File: src/rtl/reg_wr_arbiter_if.sv
// reg_wr_arbiter_if
//   Bundles the requester side and the register-write side of the shared
//   data-register write port arbiter.
//   Signals:
//     req    [NREQ]        per-requester write request
//     lock   [NREQ]        per-requester burst lock (only meaningful with req)
//     wdata  [NREQ*WIDTH]  requester data, requester i at [i*WIDTH +: WIDTH]
//     gnt    [NREQ]        one-hot registered grant
//     owner  [3]           index of granted requester, valid while busy
//     busy                 a grant is active this cycle
//     reg_en               register enable
//     reg_d  [WIDTH]       register D
//   Modports: master = requesters/observer side, slave = arbiter side.
interface reg_wr_arbiter_if #(
   parameter int NREQ  = 4,
   parameter int WIDTH = 8
);
   logic [NREQ-1:0]       req;
   logic [NREQ-1:0]       lock;
   logic [NREQ*WIDTH-1:0] wdata;
   logic [NREQ-1:0]       gnt;
   logic [2:0]            owner;
   logic                  busy;
   logic                  reg_en;
   logic [WIDTH-1:0]      reg_d;

   modport master (
      output req, lock, wdata,
      input  gnt, owner, busy, reg_en, reg_d
   );

   modport slave (
      input  req, lock, wdata,
      output gnt, owner, busy, reg_en, reg_d
   );
endinterface

File: src/rtl/reg_wr_arbiter.sv
// reg_wr_arbiter
//   Shares the D/en write port of one data register between NREQ requesters.
//   Round-robin arbitration with a registered one-hot grant; a requester
//   holding req+lock keeps the grant for up to MAXHOLD consecutive cycles.
//   Ports:
//     clk    in   rising-edge clock
//     res_n  in   asynchronous active-low reset
//     bus    slave modport of reg_wr_arbiter_if (req/lock/wdata in,
//            gnt/owner/busy/reg_en/reg_d out)
//   Build option:
//     REGARB_FIXED_PRIO_EN  defined -> fixed priority, lowest index wins;
//                           undefined -> round-robin (default).
module reg_wr_arbiter #(
   parameter int NREQ    = 4,
   parameter int WIDTH   = 8,
   parameter int MAXHOLD = 4
) (
   input logic             clk,
   input logic             res_n,
   reg_wr_arbiter_if.slave bus
);

   localparam int unsigned NREQ_U    = NREQ;
   localparam logic [3:0]  MAXHOLD_C = 4'(MAXHOLD);

   typedef enum logic [1:0] {
      IDLE   = 2'd0,
      GRANT  = 2'd1,
      LOCKED = 2'd2
   } state_e;

   state_e          state_q, state_d;
   logic [NREQ-1:0] gnt_q, gnt_d;
   logic [2:0]      owner_q, owner_d;
   logic [3:0]      hold_q, hold_d;

   logic            win_vld;
   logic [2:0]      win_idx;
   logic            own_req;
   logic            own_lock;
   logic [WIDTH-1:0] reg_d_mux;
   logic            busy;

   // Current owner's request/lock and data slice.
   always_comb begin
      own_req   = 1'b0;
      own_lock  = 1'b0;
      reg_d_mux = bus.wdata[WIDTH-1:0];
      for (int unsigned i = 0; i < NREQ_U; i++) begin
         if (owner_q == 3'(i)) begin
            own_req   = bus.req[i];
            own_lock  = bus.lock[i];
            reg_d_mux = bus.wdata[i*WIDTH +: WIDTH];
         end
      end
   end

`ifdef REGARB_FIXED_PRIO_EN
   // Lowest requesting index wins; no rotation state.
   always_comb begin
      win_vld = 1'b0;
      win_idx = '0;
      for (int unsigned i = 0; i < NREQ_U; i++) begin
         if (!win_vld && bus.req[i]) begin
            win_vld = 1'b1;
            win_idx = 3'(i);
         end
      end
   end
`else
   logic [2:0] ptr_q, ptr_d;

   // Search starts just after the last winner, wrapping modulo NREQ.
   always_comb begin
      int unsigned idx;
      idx     = 0;
      win_vld = 1'b0;
      win_idx = '0;
      for (int unsigned k = 1; k <= NREQ_U; k++) begin
         idx = (32'(ptr_q) + k) % NREQ_U;
         if (!win_vld && bus.req[idx]) begin
            win_vld = 1'b1;
            win_idx = 3'(idx);
         end
      end
   end

   always_ff @(posedge clk or negedge res_n) begin
      if (!res_n) begin
         ptr_q <= 3'(NREQ - 1);
      end else begin
         ptr_q <= ptr_d;
      end
   end
`endif

   // Every exit path (idle, single grant, burst end) shares one arbiter;
   // ptr already equals the owner, so a finished burst gets lowest priority.
   always_comb begin
      logic arb;
      arb     = 1'b0;
      state_d = state_q;
      gnt_d   = gnt_q;
      owner_d = owner_q;
      hold_d  = hold_q;
`ifndef REGARB_FIXED_PRIO_EN
      ptr_d   = ptr_q;
`endif
      case (state_q)
         IDLE: arb = 1'b1;
         GRANT: begin
            if (own_req && own_lock && (MAXHOLD_C > 4'd1)) begin
               state_d = LOCKED;
               hold_d  = hold_q + 4'd1;
            end else begin
               arb = 1'b1;
            end
         end
         LOCKED: begin
            if (own_req && own_lock && (hold_q < MAXHOLD_C)) begin
               hold_d = hold_q + 4'd1;
            end else begin
               arb = 1'b1;
            end
         end
         default: arb = 1'b1;
      endcase

      if (arb) begin
         if (win_vld) begin
            state_d = GRANT;
            owner_d = win_idx;
            hold_d  = 4'd1;
            for (int unsigned i = 0; i < NREQ_U; i++) begin
               gnt_d[i] = (win_idx == 3'(i));
            end
`ifndef REGARB_FIXED_PRIO_EN
            ptr_d = win_idx;
`endif
         end else begin
            state_d = IDLE;
            gnt_d   = '0;
            hold_d  = '0;
         end
      end
   end

   always_ff @(posedge clk or negedge res_n) begin
      if (!res_n) begin
         state_q <= IDLE;
         gnt_q   <= '0;
         owner_q <= '0;
         hold_q  <= '0;
      end else begin
         state_q <= state_d;
         gnt_q   <= gnt_d;
         owner_q <= owner_d;
         hold_q  <= hold_d;
      end
   end

   assign busy       = (state_q != IDLE);
   assign bus.gnt    = gnt_q;
   assign bus.owner  = owner_q;
   assign bus.busy   = busy;
   assign bus.reg_en = busy & own_req;
   assign bus.reg_d  = reg_d_mux;

endmodule

File: src/flat_wrapper.sv
// flat-port wrapper written by rule: the top's interface ports become plain ports
module reg_wr_arbiter_flat 
#(
   parameter int NREQ    = 4,
   parameter int WIDTH   = 8,
   parameter int MAXHOLD = 4
)
  (clk, res_n, bus_req, bus_lock, bus_wdata, bus_gnt, bus_owner, bus_busy, bus_reg_en, bus_reg_d);
  reg_wr_arbiter_if #(.NREQ(NREQ), .WIDTH(WIDTH)) bus_i ();
  input logic clk;
  input logic res_n;
  input wire logic [$bits(bus_i.req)-1:0] bus_req;
  input wire logic [$bits(bus_i.lock)-1:0] bus_lock;
  input wire logic [$bits(bus_i.wdata)-1:0] bus_wdata;
  output wire logic [$bits(bus_i.gnt)-1:0] bus_gnt;
  output wire logic [$bits(bus_i.owner)-1:0] bus_owner;
  output wire logic [$bits(bus_i.busy)-1:0] bus_busy;
  output wire logic [$bits(bus_i.reg_en)-1:0] bus_reg_en;
  output wire logic [$bits(bus_i.reg_d)-1:0] bus_reg_d;
  assign bus_i.req = bus_req;
  assign bus_i.lock = bus_lock;
  assign bus_i.wdata = bus_wdata;
  assign bus_gnt = bus_i.gnt;
  assign bus_owner = bus_i.owner;
  assign bus_busy = bus_i.busy;
  assign bus_reg_en = bus_i.reg_en;
  assign bus_reg_d = bus_i.reg_d;
  reg_wr_arbiter #(.NREQ(NREQ), .WIDTH(WIDTH), .MAXHOLD(MAXHOLD)) u_core (.clk(clk), .res_n(res_n), .bus(bus_i));
endmodule
File: config.mk
export PLATFORM = asap7
export DESIGN_NAME = reg_wr_arbiter_flat
export DESIGN_NICKNAME = d
export VERILOG_FILES = /design/src/rtl/reg_wr_arbiter_if.sv /design/src/rtl/reg_wr_arbiter.sv /design/src/flat_wrapper.sv
export SDC_FILE = /design/constraint.sdc
export NUM_CORES = 1
export LEC_CHECK = 0
export BUFFER_PORTS_ARGS = -buffer_cell BUFx2_ASAP7_75t_R
export CAP_MARGIN = 20
export CELL_PAD_IN_SITES_DETAIL_PLACEMENT = 1
export CELL_PAD_IN_SITES_GLOBAL_PLACEMENT = 2
export CORE_ASPECT_RATIO = 0.7
export CORE_UTILIZATION = 31
export CORNER = TC
export DETAILED_ROUTE_END_ITERATION = 6
export PLACE_DENSITY_LB_ADDON = 0.1
export SLEW_MARGIN = 20
export SYNTH_ARGS = -nofsm -noshare
export SYNTH_HDL_FRONTEND = slang
export SYNTH_SLANG_ARGS = --single-unit
File: constraint.sdc
# times in ps, capacitances in fF
create_clock -name clk -period 640 [get_ports clk]
set_clock_uncertainty 5 [all_clocks]
set_input_delay 128 -clock clk [delete_from_list [all_inputs] [get_ports clk]]
set_output_delay 128 -clock clk [all_outputs]
set_load 0.5 [all_outputs]
# Word-level counts from Yosys, hierarchy flattened
# Cells that the tools add are included.
# word_totals
reg_bits,14
word_cells,83
# op_classes
add_sub_neg,5
order_cmp,5
eq_ne,10
n_mux,40
bitwise,1
reduce_logical,17
# op_table
op,count
8-bit 2-to-1 mux,3
1-bit 2-to-1 mux,20
4-bit 2-to-1 mux,4
2-bit 2-to-1 mux,7
"2-bit by 3-bit < comparator with 1-bit output, second input constant",4
"2-bit equality test, second input constant",5
1-bit binary-select mux with 2-bit select,4
4-bit one-hot mux with 2 select lines,1
"2-bit by 1-bit equality test with 1-bit output, second input constant",3
3-bit logical NOT,2
"3-bit by 1-bit != test with 1-bit output, second input constant",2
2-bit nonzero test,3
1-bit logical AND,5
"2-bit by 1-bit adder with 2-bit output, second input constant",2
"2-bit adder, second input constant",2
"4-bit by 1-bit adder with 4-bit output, second input constant",1
"4-bit by 3-bit < comparator with 1-bit output, second input constant",1
2-bit AND reduction,2
1-bit logical NOT,3
3-bit AND reduction,1
3-bit nonzero test,1
1-bit one-hot mux with 2 select lines,1
1-bit AND,1

# Logic depth before layout (Yosys ltp)
# Gate-level depths: netlist of run 1.
# logic_depth
ltp_word,15
mapped_depth,7
ltp_nobuf,6

# Worst setup path after synthesis of run 1
# No wires, ideal clock.
# synth_path
path_kind,reg-to-output
startpoint,"reg u_core.owner_q[0], in the netlist u_core.bus.owner[0]"
endpoint,out bus_reg_d[0]
arrival_ps,222.9
path_slack_ps,284.1
path_stages_with_launch,7
path_buffers,2
path_cell_list,DFFASRHQNx1 BUFx6f BUFx2 AND2x2 AO21x1 OR2x2 OA21x2
# synth_via
elab_chain_len,4
word_cells_on_any_way,6
cone_classes,3 x eq/ne; 3 x mux
# synth_lines
element,line_no,source
start: declaration,reg_wr_arbiter.sv:34,"logic [2:0] owner_q, owner_d;"
start signal: assignment,reg_wr_arbiter.sv:157,owner_q <= owner_d;
2-bit by 1-bit equality test with 1-bit output,reg_wr_arbiter.sv:50,if (owner_q == 3'(i)) begin
8-bit 2-to-1 mux (2 in series),reg_wr_arbiter.sv:50,
8-bit 2-to-1 mux *,reg_wr_arbiter.sv:50,
end: declaration,flat_wrapper.sv:19,output wire logic [$bits(bus_i.reg_d)-1:0] bus_reg_d;
# Every way passes the cells marked *; elsewhere a longest branch is shown, timed or not.

# Worst setup path in the final report of run 1
# layout_path
startpoint,"reg u_core.owner_q[1], in the netlist u_core.bus.owner[1]"
endpoint,out bus_reg_en
# layout_via
elab_chain_len,6
word_cells_on_any_way,9
cone_classes,3 x eq/ne; 4 x mux; 1 x bitwise; 1 x reduce/logical
# layout_lines
element,line_no,source
3-bit logical NOT,reg_wr_arbiter.sv:50,
1-bit 2-to-1 mux (3 in series),reg_wr_arbiter.sv:50,
1-bit 2-to-1 mux *,reg_wr_arbiter.sv:50,
1-bit AND *,reg_wr_arbiter.sv:166,assign bus.reg_en = busy & own_req;
end: declaration,flat_wrapper.sv:18,output wire logic [$bits(bus_i.reg_en)-1:0] bus_reg_en;
# Marks and branches as above.

==> metrics.md, run 1 <==
| Metric | Value |
|---|---|
| Status | finished clean |
| Placer Congestion | about 0.51 |
| Input/output buffers | 57 |
| Clock latency on the worst-skew pair | approximately 44 ps |
| Die height | between 8 and 9 µm |
| Tmin final | 484 ps |
| Largest net degree at the start of global routing | 25 |
| Post-route insts no fill | 246 |
| # IOs | about 60 |
| Fin area | about 22 µm² |
| Slowest cell on the critical path | DFFASRHQNx1 |
| Most common library cell in the layout ignoring fill and taps | BUFx2 |
| Post-synthesis sequential area ratio | 0.314 |
| Clock transition at the registers of the reported paths | 28 ps |
| Most frequent cells in the layout | 60 x BUFx2, 20 x AO21x1, 18 x AND2x2 |
| Drt wl/cell | approximately 1.8 µm |
| Post-synthesis register bit count | 14 |
| Leak | 16.1 nW |
| # fillers | between 300 and 400 |
| Clk root buf | BUFx2 |
| Setup crit end kind | primary output |
| CTS Buffer Depth | 2 |
| Die area | roughly 90 µm² |
| DP Area | around 22 µm² |
| Vias in the first global route | 1528 |
| Inst Count DP | 242 |
| Grt total ovfl | 0 |
| Inserted Diodes | 0 |
| DR vias/cell | roughly 6 |
| Pwr dens | ~9600 nW/µm² |
| ANT nets after route | 0 |
| Worst Setup Path Type | reg -> out |
| Area Growth Syn to Fin | 33.0% |
| Wire length of the first global-routing pass | between 600 and 700 µm |
| Family with the most delay on the worst path | compound AO/OA/AOI/OAI gates |
| Fmax | roughly 2.1 GHz |
| Wl on M2 | between 150 and 200 µm |
| CTS tree | done |
| DR pass1 iterations | 2 |
| Unrepaired setup endpoints after global routing | false |
| Post-CTS resize count | 0 |
| Crit start category | flop |
| Crit-path cells | INVx1 -> OA211x2 -> AOI211x1 -> BUFx2 |
| Initial Utilization | 0.323 |
| Setup_tns | 0 ps |
| Die X | about 11 µm |
| Drt total wl | around 430 µm |
| Hold depth | 1 |
| Max Cap Viol | 0 |
| Ratio of cells with drive above 1 in the final layout | 0.574 |
| Ys async rst share | 1.00 |
| Fin. Hold Viols | 0 |
| Post-route clock period utilization | 0.757 |
| Crit path buffers/inverters | 2 |
| DRC violations left | 0 |
| Slew margin rel. | 0.435 |
| CTS buffer count | 3 |
| Vias | between 1000 and 1500 |
| Crit path arrival time | approximately 350 ps |
| DR WL M3 | approximately 180 µm |
| Hold_buf cts | 0 |
| Peak supply drop | 2.44 mV |
| Instance count on the critical path | 4 |
| H-tree Lvls | 1 |
| DPL Wire Length | roughly 350 µm |
| Cell Rows | 22 |
| Worst hold path class | reg -> reg |
| Max-slew violation count | 0 |
| GR Util All Layers | 0.0616 |
| Tightest Pin Transition | between 150 and 200 ps |
| Initial detailed-routing violation count | 14 |
| Count of unique library cells instantiated by Yosys | 29 |
| Final Net Count | ~250 |
| Yosys warning total | 1 |
| Main synth FF type | DFFASRHQNx1 |
| Sink Count | 14 |
| Synth Area per Inst | 0.124 µm² |
| WL M4 | between 30 and 40 µm |
| Cell area after synthesis | ~17 µm² |
| CP Max Fanout | 12 |
| Setup violators final | 0 |
| CP peak stage delay | 96 ps |
| Worst reg2reg path depth | 5 |
| Mapped Cells | roughly 140 |
| Worst EP required | between 500 and 600 ps |
| Core Area | 52.3 µm² |
| Postcts setup bufs | 0 |
==> logic make-up (layout without fill, tap and decap cells) <==
group                     count (synthesis)  count (layout)  synth area share
and+or+nand+nor                          50              50             0.268
AOI/OAI and AO/OA                        46              46             0.305
buffers and inverters                    22              75            0.0888
DFF                                      14              14             0.314
other                                     2              15           0.00517
xor gates and xnor gates                  2               2            0.0190
==> metrics by stage <==
stage          power, mW   util  hold WS (ps)  setup WS [ps]
2_1_floorplan      0.174      -          54.4            284
3_3_place_gp       0.198  0.423          59.6            214
3_5_place_dp       0.199  0.423          59.6            202
4_1_cts            0.218  0.430          59.0            150
5_1_grt            0.226  0.430          61.8            133
6_report           0.216  0.430          59.3            156
==> final cells by class <==
| cell class | count | area [µm²] | area share |
|---|---|---|---|
| Timing Repair Buffer | 57 | 4.16 | 0.185 |
| Sequential cell | 14 | 5.31 | 0.236 |
| Clock buffer | 4 | 0.394 | 0.0175 |
| Inverter | 14 | 0.685 | 0.0305 |
| Tie cell | 15 | 0.656 | 0.0292 |
| Tap cell | 44 | 1.28 | 0.0570 |
| Multi-Input combinational cell | 98 | 10.0 | 0.445 |
==> Yosys cell counts (2+ instances only) <==
| library cell | number | area (µm²) |
|---|---|---|
| INVx1 | 12 | 0.525 |
| AND2x2 | 18 | 1.57 |
| AO31x2 | 3 | 0.700 |
| NAND2x1 | 5 | 0.437 |
| OA21x2 | 11 | 1.12 |
| XOR2x2 | 2 | 0.321 |
| AO22x2 | 2 | 0.292 |
| OA211x2 | 4 | 0.467 |
| AO21x1 | 20 | 1.75 |
| BUFx2 | 4 | 0.292 |
| BUFx6f | 3 | 0.437 |
| OR2x2 | 10 | 0.875 |
| OR3x1 | 4 | 0.350 |
| AND3x1 | 9 | 0.787 |
| AOI22x1 | 2 | 0.292 |
| DFFASRHQNx1 | 14 | 5.31 |
==> sequential cells by signal (all words and copies together), names as in the netlist <==
name and flops:
u_core.bus.gnt 4, u_core.hold_q 4, u_core.bus.owner 2, u_core.ptr_q 2, u_core.state_q 2
==> final timing paths <==
check,from,endpoint,slack (ps)
max,u_core.bus.owner[1]$_DFFE_PN0P_,bus_reg_en,156
min,u_core.ptr_q[0]$_DFFE_PN1P_,u_core.ptr_q[0]$_DFFE_PN1P_,59
max reg2reg,u_core.bus.owner[0]$_DFFE_PN0P_,u_core.ptr_q[1]$_DFFE_PN1P_,254
min reg2reg,u_core.ptr_q[0]$_DFFE_PN1P_,u_core.ptr_q[0]$_DFFE_PN1P_,59
max in group asynchronous,res_n,u_core.ptr_q[1]$_DFFE_PN1P_,506
min in group asynchronous,res_n,u_core.state_q[1]$_DFFE_PN0P_,78
==> worst register-to-register path: stages (launching register included) <==
cell	delay, ps
DFFASRHQNx1	136
INVx3	56
OR3x1	42
OA211x2	52
NAND2x2	43
AO22x2	38
==> layer usage <==
layer	global-route usage	share of wire	vias to the layer above
M1	-	-	577
M2	0.142	0.41	768
M3	0.107	0.42	86
M4	0.0292	0.088	39
M5	0.0264	0.074	0
M6	0	0	0
M7	0	0	-
==> report_power, final <==
part	switching, mW	total, mW	internal [mW]
Clock	0.00888	0.0189	0.0100
Sequential	0.0170	0.0547	0.0377
Combinational	0.0609	0.142	0.0812
No activity file was read; power rests on OpenSTA's default activity.
==> inputs of run 2 (changes only) <==
Settings changed: CORE_UTILIZATION 31 to 26.
Clock period 640 ps to 430 ps, I/O delays scaled along.
==> run 2 against run 1 <==
Critical path depth increased by 2. Combinational power rose by 61%. Via count increased by 0.95%. Setup slack got worse by 110 ps. Die area up 15%. Worst hold slack got worse by 19 ps. Clock power is essentially flat. Sequential share of layout area decreased by 0.21 points. Largest power group unchanged.
==> metrics.md, run 2 (synthesis gave the netlist of run 1 again) <==
| Metric | Value |
|---|---|
| Status | finished clean |
| Input/output buffers | between 50 and 60 |
| Worst hold path class | in -> async |
| Vias | 1484 |
| Fmax | between 2 and 3 GHz |
| Wire length of the first global-routing pass | ~710 µm |
| Most frequent cells in the layout | 60 x BUFx2, 20 x AO21x1, 18 x AND2x2 |
| Sink Count | 14 |
| Inserted Diodes | 0 |
| DPL Wire Length | ~370 µm |
| Initial detailed-routing violation count | 15 |
| Hold_buf cts | 0 |
| Crit path buffers/inverters | 4 |
| Leak | 16.1 nW |
| Vias in the first global route | between 1000 and 1500 |
| Grt total ovfl | 0 |
| Unrepaired setup endpoints after global routing | false |
| Worst EP required | 339 ps |
| Crit path arrival time | 290 ps |
| Crit-path cells | BUFx3 -> INVx1 -> OA211x2 -> AOI211x1 -> BUFx3 -> BUFx2 |
| Post-CTS resize count | 0 |
| Drt wl/cell | about 1.8 µm |
| Drt total wl | 453 µm |
| Clk root buf | BUFx2 |
| Initial Utilization | 0.272 |
| Pwr dens | 14000 nW/µm² |
| Largest net degree at the start of global routing | 20 |
| Tightest Pin Transition | between 70 and 80 ps |
| Die height | ~8.7 µm |
| DR vias/cell | 5.89 |
| Setup crit end kind | primary output |
| Worst Setup Path Type | reg -> out |
| Max-slew violation count | 0 |
| Top cell by count, worst path | BUFx3 |
| Most common library cell in the layout ignoring fill and taps | BUFx2 |
| H-tree Lvls | 1 |
| Postcts setup bufs | 0 |
| Slowest cell on the critical path | DFFASRHQNx1 |
| M4 GRT Util | 0.0271 |
| ANT nets after route | 0 |
| DP Area | around 22 µm² |
| Core Area | about 62 µm² |
| Setup_tns | 0 ps |
| CTS tree | done |
| Clock transition at the registers of the reported paths | about 24 ps |
| Die X | 11.6 µm |
| Placer Congestion | 0.522 |
| Fin. Hold Viols | 0 |
| Max Cap Viol | 0 |
| GR Util M2 | 0.125 |
| Family with the most delay on the worst path | buffers and inverters |
| Die area | ~100 µm² |
| Setup violators final | 0 |
| Final core occ | 0.364 |
| CP peak stage delay | approximately 57 ps |
| CTS Buffer Depth | 2 |
| Tmin final | 381 ps |
| Cell Rows | 24 |
| Area Growth Syn to Fin | 34.2% |
| DRC violations left | 0 |
| Crit start category | flop |
| Final worst slack | approximately 49 ps |
| # IOs | a little under 60 |
| CP Max Fanout | 12 |
| Slew margin rel. | 0.763 |
| Clock latency on the worst-skew pair | ~42 ps |
| GR Util All Layers | 0.0553 |
| Peak supply drop | roughly 2.2 mV |
| Final Net Count | between 200 and 250 |
| Ratio of cells with drive above 1 in the final layout | 0.578 |
| Most Used Layer, Global Route | M2 |
| M3 GRT Util | 0.0950 |
| DR pass1 iterations | 2 |
| Setup WS pre-CTS | roughly 96 ps |
| Power Total | approximately 320 µW |
| Post-route clock period utilization | 0.887 |
| CTS buffer count | 3 |
| Fin area | around 23 µm² |
[run 2: cell types whose count changed in the layout (fill, tap and decap cells not counted)]
cell	delta
BUFx3	+3
BUFx8	-1
[run 2: per-layer routing]
| layer | part of all wire | wire length (µm) | vias to the layer above |
|---|---|---|---|
| M7 | 0 | 0 | - |
| M6 | 0 | 0 | 0 |
| M5 | 0.068 | 31 | 0 |
| M4 | 0.082 | 37 | 40 |
| M3 | 0.42 | 188 | 87 |
| M2 | 0.43 | 196 | 775 |
| M1 | - | - | 582 |
[run 2: area by class of cell]
class | instances | area (µm²)
fillers | 411 | 39.6
multi-input cells | 98 | 10.0
flip-flops and latches | 14 | 5.31
repair buffers | 60 | 4.42
well taps | 48 | 1.40
inverters | 14 | 0.685
tie cells | 15 | 0.656
clock buffers | 3 | 0.219
[run 2: final timing paths]
kind,start,endpoint,slack [ps],cells after the start
max in group asynchronous,res_n,u_core.ptr_q[0]$_DFFE_PN1P_,339,1
worst max register to register,u_core.bus.owner[0]$_DFFE_PN0P_,u_core.bus.gnt[3]$_DFFE_PN0P_,93,6
worst max-delay path,u_core.bus.owner[1]$_DFFE_PN0P_,bus_reg_en,49,6
worst min register to register,u_core.ptr_q[0]$_DFFE_PN1P_,u_core.ptr_q[0]$_DFFE_PN1P_,59,1
worst min-delay path,res_n,u_core.hold_q[1]$_DFF_PN0_,40,1
min in group clk,u_core.ptr_q[0]$_DFFE_PN1P_,u_core.ptr_q[0]$_DFFE_PN1P_,59,1
[run 2: report_power, final]
part	internal, mW	total, mW	switching [mW]
logic	0.126	0.228	0.103
clock network	0.00723	0.0186	0.0114
registers	0.0562	0.0705	0.0143
total	0.189	0.317	0.128
[run 2: worst register-to-register path: stages (launching register included)]
cell         delay (ps)
DFFASRHQNx1          91
BUFx3                46
OR3x1                36
OA21x2               18
OA211x2              49
NAND2x2              41
AO31x2               35
[run 2: per-stage QoR]
stage	cells	hold slack [ps]
after floorplan	149	54.3
after global routing	252	39.4
final	252	40.1
after global placement	249	58.4
after CTS	252	39.5
after detailed placement	249	58.2
==> inputs of run 3 (changes only) <==
Settings changed: BUFFER_PORTS_ARGS -buffer_cell BUFx2_ASAP7_75t_R to -buffer_cell BUFx4_ASAP7_75t_R, GPL_TIMING_DRIVEN set to 0, REMOVE_ABC_BUFFERS set to 1.
==> run 3 against run 2 <==
Maximum frequency fell by 5.3%. Final area rose by 7.3%. Clock power barely moved. Non-clock buffer count fell by 1. Combinational power rose by 7%. Final cell count fell by 0.40%. Power rose by 6.3%. Routed wire length rose by 0.22%. Critical path type unchanged. Utilization rose by 2.6 points. Largest power group unchanged. Register-to-register slack got worse by 11 ps.
==> metrics.md, run 3 (synthesis gave the netlist of run 1 again) <==
| Metric | Value |
|---|---|
| Status | finished clean |
| Pwr dens | approximately 14000 nW/µm² |
| CTS buffer count | 3 |
| Initial detailed-routing violation count | 10 |
| Die height | roughly 8.7 µm |
| Area Growth Syn to Fin | 44.0% |
| Placer Congestion | just over 0.5 |
| WHS | ~38 ps |
| Wl on M2 | slightly below 200 µm |
| Multi-input gate area | 10.0 µm² |
| Clk root buf | BUFx2 |
| Sequential power share | 0.218 |
| Core Area | ~62 µm² |
| Max-slew violation count | 0 |
| Reg2reg end | u_core.hold_q[0]$_DFF_PN0_ |
| Pint | roughly 210 µW |
| DR vias/cell | around 5.7 |
| Unrepaired setup endpoints after global routing | false |
| CTS tree | done |
| Crit path arrival time | slightly above 300 ps |
| Wire length of the first global-routing pass | between 700 and 800 µm |
| Switching power | between 100 and 150 µW |
| Post-route clock period utilization | 0.937 |
| DRC violations left | 0 |
| Worst reg2reg path depth | 6 |
| Vias in the first global route | approximately 1500 |
| Clock transition at the registers of the reported paths | about 24 ps |
| Inserted Diodes | 0 |
| Most common library cell in the layout ignoring fill and taps | BUFx4 |
| CTS Buffer Depth | 2 |
| Tmin final | approximately 400 ps |
| Leak | about 19 nW |
| Setup_tns | 0 ps |
| Drt total wl | between 400 and 500 µm |
| Most frequent cells in the layout | 57 x BUFx4, 20 x AO21x1, 18 x AND2x2 |
| Vias | approximately 1400 |
| DR pass1 iterations | 2 |
| Drt wl/cell | 1.81 µm |
| DR WL M3 | about 190 µm |
| Max Cap Viol | 0 |
| Sink Count | 14 |
| # IOs | 59 |
| Combinational Power Share | 0.727 |
| ANT nets after route | 0 |
| Switching Fraction | 0.381 |
| Worst EP required | about 340 ps |
| R2R setup slack | 83 ps |
| RR Startpoint | u_core.bus.owner[0]$_DFFE_PN0P_ |
| Crit start category | flop |
| Initial Utilization | 0.272 |
| Slew margin rel. | 0.639 |
| Clock latency on the worst-skew pair | 42 ps |
| H-tree Lvls | 1 |
| Worst Setup Path Type | reg -> out |
| Final Net Count | 247 |
| WL M4 | between 30 and 40 µm |
| Largest net degree at the start of global routing | 20 |
| GR Util All Layers | 0.0571 |
| Cell Rows | 24 |
| Setup violators final | 0 |
| Grt total ovfl | 0 |
| # fillers | roughly 400 |
| Tightest Pin Transition | 116 ps |
| Fmax | 2.48 GHz |
| Fin. Hold Viols | 0 |
| Clock share of power | 0.055 |
| CP Max Fanout | 13 |
| Die area | around 100 µm² |
| Die X | approximately 12 µm |
| DPL Wire Length | between 300 and 400 µm |
| Peak supply drop | between 2 and 3 mV |
| Reg area | 5.31 µm² |
| Input/output buffers | 57 |
| Worst hold path class | in -> async |
| Setup crit end kind | primary output |
| Ratio of cells with drive above 1 in the final layout | 0.581 |
[run 3: cell types whose count changed in the layout (fill, tap and decap cells not counted), sizes merged]
cell  before  now
BUF       63   62
[run 3: critical path, cell delays in order (launching register included)]
cell and delay (ps):
DFFASRHQNx1 109, NAND2x1 16, OA211x2 39, AOI211x1 55
BUFx4 48
[run 3: how the worst max path moves through the flow]
stage                                         start                         endpoint  slack (ps)  depth (start not counted)
floorplan           u_core.bus.owner[0]$_DFFE_PN0P_  u_core.bus.owner[1]$_DFFE_PN0P_          92                          5
global route        u_core.bus.owner[0]$_DFFE_PN0P_                       bus_reg_en           8                          4
CTS                 u_core.bus.owner[0]$_DFFE_PN0P_                       bus_reg_en          21                          4
finish              u_core.bus.owner[0]$_DFFE_PN0P_                       bus_reg_en          27                          4
global placement    u_core.bus.owner[1]$_DFFE_PN0P_                       bus_reg_en          11                          4
detailed placement  u_core.bus.owner[1]$_DFFE_PN0P_                       bus_reg_en          10                          4
[run 3: metrics by stage]
step | setup slack, ps | power [mW] | util | cell area, µm² | instances
finish | 27.2 | 0.337 | 0.391 | 24.3 | 251
floorplan | 92.3 | 0.238 | - | 16.7 | 141
detailed placement | 9.65 | 0.318 | 0.383 | 23.9 | 246
CTS | 20.7 | 0.343 | 0.391 | 24.3 | 251
global placement | 11.3 | 0.315 | 0.383 | 23.9 | 246
global route | 7.74 | 0.356 | 0.391 | 24.3 | 251
[run 3: routing by layer]
metal,GRT usage,vias up,part of all wire
M1,-,580,-
M2,0.129,752,0.43
M3,0.0996,70,0.42
M4,0.0255,38,0.068
M5,0.0269,0,0.077
M6,0,0,0
M7,0,-,0
[run 3: power groups by stage]
| stage | combinational (mW) | sequential (mW) | clock, mW |
|---|---|---|---|
| floorplan | 0.161 | 0.0772 | 0 |
| global placement | 0.232 | 0.0822 | 0 |
| detailed placement | 0.235 | 0.0827 | 0 |
| CTS | 0.250 | 0.0742 | 0.0191 |
| global route | 0.261 | 0.0758 | 0.0199 |
| finish | 0.245 | 0.0735 | 0.0186 |
[run 3: area by class of cell]
type	count	share of cell area
clock buffer	3	0.00898
inverter	14	0.0287
multi-input combinational	98	0.411
timing repair buffer	59	0.249
tie	15	0.0269
sequential	14	0.218
tap	48	0.0575
[run 3: what timing repair did]
| action | 4_1_cts | 5_1_grt |
|---|---|---|
| resized for setup | 1 | 0 |
| endpoints found under the setup margin | 7 | 0 |
| setup buffers | 2 | 0 |
| hold buffers | 0 | 0 |
